--- config.mk ---
export PLATFORM = ihp-sg13g2
export DESIGN_NAME = hex_display_ctrl
export DESIGN_NICKNAME = d
export VERILOG_FILES = /design/src/rtl/hex_display_ctrl_pkg.sv /design/src/rtl/hex_display_ctrl_seg_decode.sv /design/src/rtl/hex_display_ctrl.sv
export SDC_FILE = /design/constraint.sdc
export NUM_CORES = 1
export LEC_CHECK = 0
export BUFFER_PORTS_ARGS = -buffer_cell sg13g2_buf_2
export CORE_MARGIN = 20
export CORE_UTILIZATION = 31
export CTS_CLUSTER_SIZE = 6
export DETAILED_ROUTE_END_ITERATION = 12
export PLACE_DENSITY_LB_ADDON = 0.08
export REMOVE_ABC_BUFFERS = 1
export SLEW_MARGIN = 40
export SYNTH_ARGS = -nofsm -noshare
export SYNTH_HDL_FRONTEND = slang
export SYNTH_SLANG_ARGS = --single-unit
--- constraint.sdc ---
create_clock -name CLOCK_50 -period 3.6 [get_ports CLOCK_50]
set_input_delay 0.72 -clock CLOCK_50 [delete_from_list [all_inputs] [get_ports CLOCK_50]]
set_output_delay 0.72 -clock CLOCK_50 [all_outputs]
set_load 0.005 [all_outputs]
--- src/rtl/hex_display_ctrl_pkg.sv ---
// Shared constants for the hex display controller: segment font, blank pattern
// and digit width.
package hex_display_ctrl_pkg;

    localparam int DIGIT_W = 4;

    localparam logic [6:0] BLANK_SEG = 7'b1111111;

    // Active-low font, bit order g..a, index = nibble value.
    localparam logic [15:0][6:0] SEG_FONT = {
        7'b0001110,  // F
        7'b0000110,  // E
        7'b0100001,  // d
        7'b1000110,  // C
        7'b0000011,  // b
        7'b0001000,  // A
        7'b0010000,  // 9
        7'b0000000,  // 8
        7'b1111000,  // 7
        7'b0000010,  // 6
        7'b0010010,  // 5
        7'b0011001,  // 4
        7'b0110000,  // 3
        7'b0100100,  // 2
        7'b1111001,  // 1
        7'b1000000   // 0
    };

endpackage

--- src/rtl/hex_display_ctrl_seg_decode.sv ---
// Combinational nibble-to-segment decoder with blank override.
import hex_display_ctrl_pkg::*;

module hex_seg_decode (
    input  logic [DIGIT_W-1:0] val,
    input  logic               blank,
    output logic [6:0]         seg
);

    assign seg = blank ? BLANK_SEG : SEG_FONT[val];

endmodule

--- src/rtl/hex_display_ctrl.sv ---
// Hex display controller: capture register, leading-zero blanking, blink,
// direct-drive segments and a scanned multiplexed output.
import hex_display_ctrl_pkg::*;

module hex_display_ctrl #(
    parameter int NUM_DIGITS = 4,
    parameter int BLINK_DIV  = 25000000,
    parameter int SCAN_DIV   = 50000
) (
    input  logic                        CLOCK_50,
    input  logic                        resetn,
    input  logic [DIGIT_W*NUM_DIGITS-1:0] data_in,
    input  logic                        load,
    input  logic                        blank_lz,
    input  logic [NUM_DIGITS-1:0]       blink_mask,
    output logic                        load_ack,
    output logic [7*NUM_DIGITS-1:0]     HEX,
    output logic [6:0]                  seg_mux,
    output logic [NUM_DIGITS-1:0]       dig_sel
);

    localparam int IDX_W = (NUM_DIGITS > 1) ? $clog2(NUM_DIGITS) : 1;
    localparam int BW    = $clog2(BLINK_DIV);
    localparam int SW    = $clog2(SCAN_DIV);

    logic [NUM_DIGITS-1:0][DIGIT_W-1:0] disp_q, disp_d;
    logic                               cap_q, cap_d;
    logic                               ack_q, ack_d;
    logic [BW-1:0]                      blink_cnt_q, blink_cnt_d;
    logic                               blink_phase_q, blink_phase_d;
    logic [SW-1:0]                      scan_cnt_q, scan_cnt_d;
    logic [IDX_W-1:0]                   scan_idx_q, scan_idx_d;
    logic [NUM_DIGITS-1:0][6:0]         hex_q, hex_d;
    logic [6:0]                         seg_mux_q, seg_mux_d;
    logic [NUM_DIGITS-1:0]              dig_sel_q, dig_sel_d;

    logic [NUM_DIGITS-1:0]              blank_vec;
    logic [NUM_DIGITS-1:0][6:0]         seg_w;
    logic                               all_zero;
    logic                               blink_wrap, scan_wrap;

    // Walk from the top digit down; a digit is a leading zero while every
    // digit above it (and itself) is zero. Digit 0 is always shown.
    always_comb begin
        all_zero  = 1'b1;
        blank_vec = '0;
        for (int k = NUM_DIGITS - 1; k >= 0; k--) begin
            all_zero     = all_zero & (disp_q[k] == '0);
            blank_vec[k] = (blank_lz & all_zero & (k != 0))
                         | (blink_mask[k] & ~blink_phase_q);
        end
    end

    for (genvar k = 0; k < NUM_DIGITS; k++) begin : g_dec
        hex_seg_decode u_dec (
            .val   (disp_q[k]),
            .blank (blank_vec[k]),
            .seg   (seg_w[k])
        );
    end

    always_comb begin
        disp_d        = load ? data_in : disp_q;
        cap_d         = load;
        ack_d         = cap_q;

        blink_wrap    = (blink_cnt_q == BW'(BLINK_DIV - 1));
        blink_cnt_d   = blink_wrap ? '0 : blink_cnt_q + 1'b1;
        blink_phase_d = blink_phase_q ^ blink_wrap;

        scan_wrap     = (scan_cnt_q == SW'(SCAN_DIV - 1));
        scan_cnt_d    = scan_wrap ? '0 : scan_cnt_q + 1'b1;
        scan_idx_d    = scan_idx_q;
        if (scan_wrap)
            scan_idx_d = (scan_idx_q == IDX_W'(NUM_DIGITS - 1)) ? '0 : scan_idx_q + 1'b1;

        // Direct and muxed outputs register from the same decode and index,
        // so seg_mux always matches the selected HEX slice.
        hex_d                 = seg_w;
        seg_mux_d             = seg_w[scan_idx_q];
        dig_sel_d             = '1;
        dig_sel_d[scan_idx_q] = 1'b0;
    end

    always_ff @(posedge CLOCK_50 or negedge resetn) begin
        if (!resetn) begin
            disp_q        <= '0;
            cap_q         <= 1'b0;
            ack_q         <= 1'b0;
            blink_cnt_q   <= '0;
            blink_phase_q <= 1'b1;
            scan_cnt_q    <= '0;
            scan_idx_q    <= '0;
            hex_q         <= {NUM_DIGITS{BLANK_SEG}};
            seg_mux_q     <= BLANK_SEG;
            dig_sel_q     <= '1;
        end else begin
            disp_q        <= disp_d;
            cap_q         <= cap_d;
            ack_q         <= ack_d;
            blink_cnt_q   <= blink_cnt_d;
            blink_phase_q <= blink_phase_d;
            scan_cnt_q    <= scan_cnt_d;
            scan_idx_q    <= scan_idx_d;
            hex_q         <= hex_d;
            seg_mux_q     <= seg_mux_d;
            dig_sel_q     <= dig_sel_d;
        end
    end

    assign load_ack = ack_q;
    assign HEX      = hex_q;
    assign seg_mux  = seg_mux_q;
    assign dig_sel  = dig_sel_q;

endmodule

==> impl_metrics.ini, run 1 <==
[outcome]
status = finished, violations left
violations = max-fanout violations

[drt]
wl_um = 17100
vias = 3860
dr.pass1.iters = 4
wire_per_inst_um = 26.6
drtIter0Drc = 139
ant_nets = 0
vias_per_cell = 6.00
post-route-drc-count = 0

[timing]
rsz0062_at_grt = false
setup_viol_count_final = 0
fin_tns_setup_ns = 0
finalCriticalPeriod_ns = 1.63
drv_fanout = 1
hold_violations = 0
final_max_slew_viol_count = 0
period_share_pct = 45.4
clock_skew_ns = 0.00570
maxSlewHeadroom_pct = 84.8
fmax_ghz = 0.612
tightest_slew_ns = 0.380

[clock_tree]
clkTransAtPathRegs_ns = 0.03
clockBufferDepth = 2
h-tree-depth = 4
clock_latency_ns = 0.30
cts_inserted_buffers = 17
ctsHoldBuffers = 0
cts_tree = done
clockRootBuffer = buf_8
cts_resized = 0
cts_sinks = 101
cts_setup_buffers = 0

[global_routing]
grt_usage_pct = 5.24
gr-total-overflow = 0
grt_max_degree = 17
grt_pass1_wl_um = 26700
grt_pass1_vias = 3978
antenna_found_initial = 0

[logic_synthesis]
syn_area_um2 = 9110
ys_seq_elements = 101
ys.flop_type = dfrbpq_1
yosysMostFrequentCell = dfrbpq_1
synth_top_area_share_pct = 54.3
synth_cell_types = 33
syn_area_per_cell_um2 = 16.7
synthTopCellsByArea = dfrbpq_1, xnor2_1, inv_1
synthCells = 546
yosysTopAreaCell = dfrbpq_1
ys_top_cells_by_count = dfrbpq_1, inv_1, nor2_1
synth_warnings = 1
seq_area_frac_synth_pct = 54.3

[floorplanning]
fp-row-count = 44
fp.dieW_um = 211
ios = 64
die_h_um = 211
core_um2 = 28400
start_util_pct = 32.1
taps = 0
die_area_um2 = 44700

[min_path]
min_path_type = reg -> reg

[cells_and_area]
nets = 658
drive_above_1_share_pct = 13.2
fin_cells = 643
nFillCells = 1845
syn_to_final_growth_pct = 15.3
antenna_cells = 0

[placed_design]
dp_hpwl_um = 13500
io_buffers = 63
dpl.cell_count = 615
gp_congestion = 0.504

[critical_path]
r2r_slack_ns = 1.97
critPathArrivalTime_ns = 1.80
critPathLaunchType = register
rr_endpoint = blink_phase_q
rr_startpoint = blink_cnt_q[0]
critPathCapture = blink_phase_q
worstSetupEndpointType = register
worstSetupPathType = reg -> reg
startpoint = blink_cnt_q[0]
rr_worst_depth = 6
required_ns = 3.77
crit_fanout = 8

[pwr]
power.density_nw_per_um2 = 272
leakagePower_nw = 1170
power_mw = 2.86
irDropWorstVdd_mv = 11.0

[run]
cap_violations = 0
==> where the power goes <==
part | switching (mW) | total [mW] | internal (mW)
sequential | 0.0259 | 1.60 | 1.57
clock | 0.338 | 1.01 | 0.674
combinational | 0.136 | 0.244 | 0.108
==> layout make-up <==
cell class              count  area [um2]  area share, %
flip-flops and latches    101        4950           47.1
multi-input cells         348        3540           33.7
repair buffers            103         862           8.21
clock buffers              17         749           7.13
inverters                  63         343           3.26
clock inverters            11        59.9          0.570
==> metrics by stage <==
step	worst slack, ns	util (%)	cell area [um2]	hold slack [ns]
2_1_floorplan	2.21	-	8830	0.184
3_3_place_gp	1.86	34.1	9690	0.189
3_5_place_dp	1.84	34.1	9690	0.188
4_1_cts	1.91	37.0	10500	0.196
5_1_grt	1.68	37.0	10500	0.200
6_report	1.97	37.0	10500	0.194
==> state kept, by name, indices dropped and copies added (netlist names) <==
| name | count |
|---|---|
| HEX | 28 |
| ack_d | 1 |
| disp_q | 16 |
| scan_idx_q | 2 |
| seg_mux | 7 |
| blink_cnt_q | 25 |
| dig_sel | 4 |
| blink_phase_q | 1 |
| scan_cnt_q | 16 |
| load_ack | 1 |
==> critical path, cell delays in order (launching register included) <==
cell and delay (ns):
dfrbpq_1 0.23, nand4_1 0.32, nor2_1 0.22, nand2_1 0.13
nor2_1 0.27, buf_1 0.20, xor2_1 0.13
==> placed cells by master (no fill, tap or decap), types with 3 or more instances in the layout <==
cell type	count
nand2_1	44
inv_1	74
a22oi_1	10
buf_1	40
nand4_1	17
a221oi_1	14
nor2b_1	26
xnor2_1	26
and2_1	16
nor2_1	47
nand2b_1	14
and4_1	7
nand3_1	13
buf_16	16
buf_2	63
nor4_1	8
a21o_1	3
nor3_1	17
or2_1	3
a21oi_1	15
o21ai_1	36
dfrbpq_1	101
mux2_1	5
xor2_1	17
==> cell families after synthesis <==
| group | count (synthesis) | share of synthesized area [%] |
|---|---|---|
| AO/OA/AOI/OAI | 78 | 8.92 |
| multiplexers | 6 | 1.41 |
| AND/OR/NAND/NOR | 221 | 21.7 |
| buffers and inverters | 97 | 6.83 |
| XOR/XNOR | 43 | 6.85 |
| flip-flops | 101 | 54.3 |
==> metal layers <==
metal,up-vias,wire length (um),track usage [%]
Metal5,-,0,0
Metal1,2080,-,-
Metal3,37,7920,8.71
Metal4,0,123,0
Metal2,1743,9050,12.7
==> worst min-delay path by stage <==
stage          start       end  depth (start not counted)
3_5_place_dp   ack_d  load_ack                          0
3_3_place_gp   ack_d  load_ack                          0
2_1_floorplan  ack_d  load_ack                          0
5_1_grt        ack_d  load_ack                          0
4_1_cts        ack_d  load_ack                          0
6_report       ack_d  load_ack                          0
Power figures use the tool's default switching activity.
==> run 2: changes to the inputs <==
Clock period 3.6 ns to 1.5 ns, I/O delays scaled along.
==> run 2 against run 1 <==
The flow still finishes with violations (max-fanout violations). Register-to-register slack got worse by 1.8 ns. Sequential share of layout area fell by 0.89 points. Global-route usage rose by 0.21 points. Non-clock buffer count rose by 23. Die area is the same. Critical endpoint is now blink_cnt_q[21]. Largest power group unchanged.
==> impl_metrics.ini, run 2 (synthesis gave the netlist of run 1 again) <==
[outcome]
status = finished, violations left
violations = max-fanout violations

[critical_path]
r2r_slack_ns = 0.17
rr_startpoint = blink_cnt_q[11]
worstSetupPathType = reg -> reg
rr_worst_depth = 8
worstSetupEndpointType = register
critPathLaunchType = register
crit_fanout = 8
crit_chain = nand4_1, buf_2, nor4_1, nand4_1, nor2_1, buf_8, buf_2, nor2_1
required_ns = 1.68
critPathArrivalTime_ns = 1.51
cp_slowest_cell = dfrbpq_1
cpPeakStageDelay_ns = 0.23
rr_endpoint = blink_cnt_q[21]
worstPathBufferInverterCount = 3
crit_family = simple AND/OR/NAND/NOR gates

[global_routing]
grt_pass1_wl_um = 27800
grt_max_degree = 17
grt_pass1_vias = 4207
grt_usage_pct = 5.46
antenna_found_initial = 0
gr-total-overflow = 0

[drt]
ant_nets = 0
metal3_wirelength_um = 8000
wl_metal2_um = 9280
wl_um = 17500
wl_metal4_um = 253
drtIter0Drc = 183
vias = 3921
vias_per_cell = 5.89
wire_per_inst_um = 26.3
post-route-drc-count = 0
dr.pass1.iters = 4

[timing]
final_max_slew_viol_count = 0
finalCriticalPeriod_ns = 1.33
rsz0062_at_grt = false
clock_skew_ns = 0.0108
hold_violations = 0
maxSlewHeadroom_pct = 87.8
fin_tns_setup_ns = 0
drv_fanout = 1
tightest_slew_ns = 0.307
finalHoldWorstSlack_ns = 0.159
setup_viol_count_final = 0
fmax_ghz = 0.754
fin_ws_ns = 0.174
period_share_pct = 88.4

[floorplanning]
die_h_um = 211
start_util_pct = 32.1
taps = 0
fp-row-count = 44
ios = 64
fp.dieW_um = 211
core_um2 = 28400
die_area_um2 = 44700

[clock_tree]
cts_inserted_buffers = 17
cts_sinks = 101
cts_tree = done
clkTransAtPathRegs_ns = 0.03
h-tree-depth = 4
ctsHoldBuffers = 0
clock_latency_ns = 0.30
clockBufferDepth = 2
clockRootBuffer = buf_8
cts_resized = 0

[run]
cap_violations = 0

[cells_and_area]
nets = 681
fin_cells = 666
largest_reg_flops = 28
syn_to_final_growth_pct = 17.5
stdcell_area_um2 = 10700
layout.cells.most_common = dfrbpq_1
mostFrequentLayoutCells = dfrbpq_1, inv_1, buf_2
antenna_cells = 0
drive_above_1_share_pct = 14.0

[pwr]
power.density_nw_per_um2 = 641
leakagePower_nw = 1160
irDropWorstVdd_mv = 6.30

[placed_design]
dpl.cell_count = 637
dp_hpwl_um = 14000
io_buffers = 63
gp_congestion = 0.502
dpl-instance-area_um2 = 9890
post-place-ws_ns = 0.136

[min_path]
hold_start = data_in[8]
min_to = disp_q[8]
hold_depth = 3
min_path_type = in -> reg
==> run 2: cell count changes in the layout (fill, tap and decap cells not counted) <==
cell	previous run	this run
buf_1	40	55
buf_8	1	2
buf_2	63	69
buf_4	0	1
==> run 2: per-stage QoR <==
step | total power [mW] | utilization, %
after floorplan | 4.15 | -
after global placement | 4.47 | 34.8
after detailed placement | 4.48 | 34.8
after CTS | 6.94 | 37.6
after global routing | 7.12 | 37.7
final | 6.86 | 37.7
==> run 2: worst max-delay path by stage <==
stage,slack [ns],startpoint,endpoint,cells after the start
6_report,0.17,blink_cnt_q[11],blink_cnt_q[21],8
4_1_cts,0.11,blink_cnt_q[11],blink_cnt_q[20],7
5_1_grt,0.03,blink_cnt_q[12],blink_cnt_q[20],8
3_5_place_dp,0.14,blink_cnt_q[11],blink_cnt_q[18],7
2_1_floorplan,0.19,blink_cnt_q[0],blink_phase_q,5
3_3_place_gp,0.17,blink_cnt_q[11],blink_cnt_q[18],7
==> run 2: cell type report <==
type                       instances  area [um2]
fill                            1823       17700
clock buffer                      17         749
timing repair buffer             126        1060
multi-input combinational        348        3540
sequential                       101        4950
inverter                          63         343
clock inverter                    11        59.9
==> run 2: repair_timing <==
item / in CTS / in global routing
hold endpoints to repair: 0 / 0
setup endpoints to repair: 0 / 8
setup buffers: 0 / 1
==> run 2: where the power goes <==
group          total, mW  internal [mW]  switching [mW]
Sequential          3.82           3.78          0.0489
Combinational      0.607          0.266           0.341
Clock               2.43           1.62           0.809
Total               6.86           5.66            1.20
==> run 2: worst register-to-register path: cells and delay by family (launching register included) <==
family	cells	stage delay, ns
buf+inv	3	0.34
simple gates	5	0.64
flops	1	0.23
==> run 2: layer usage <==
metal | track usage, % | vias to the layer above | share of wire [%]
Metal3 | 8.97 | 55 | 46
Metal5 | 0 | - | 0
Metal4 | 0.119 | 0 | 1.4
Metal1 | - | 2127 | -
Metal2 | 13.2 | 1739 | 53
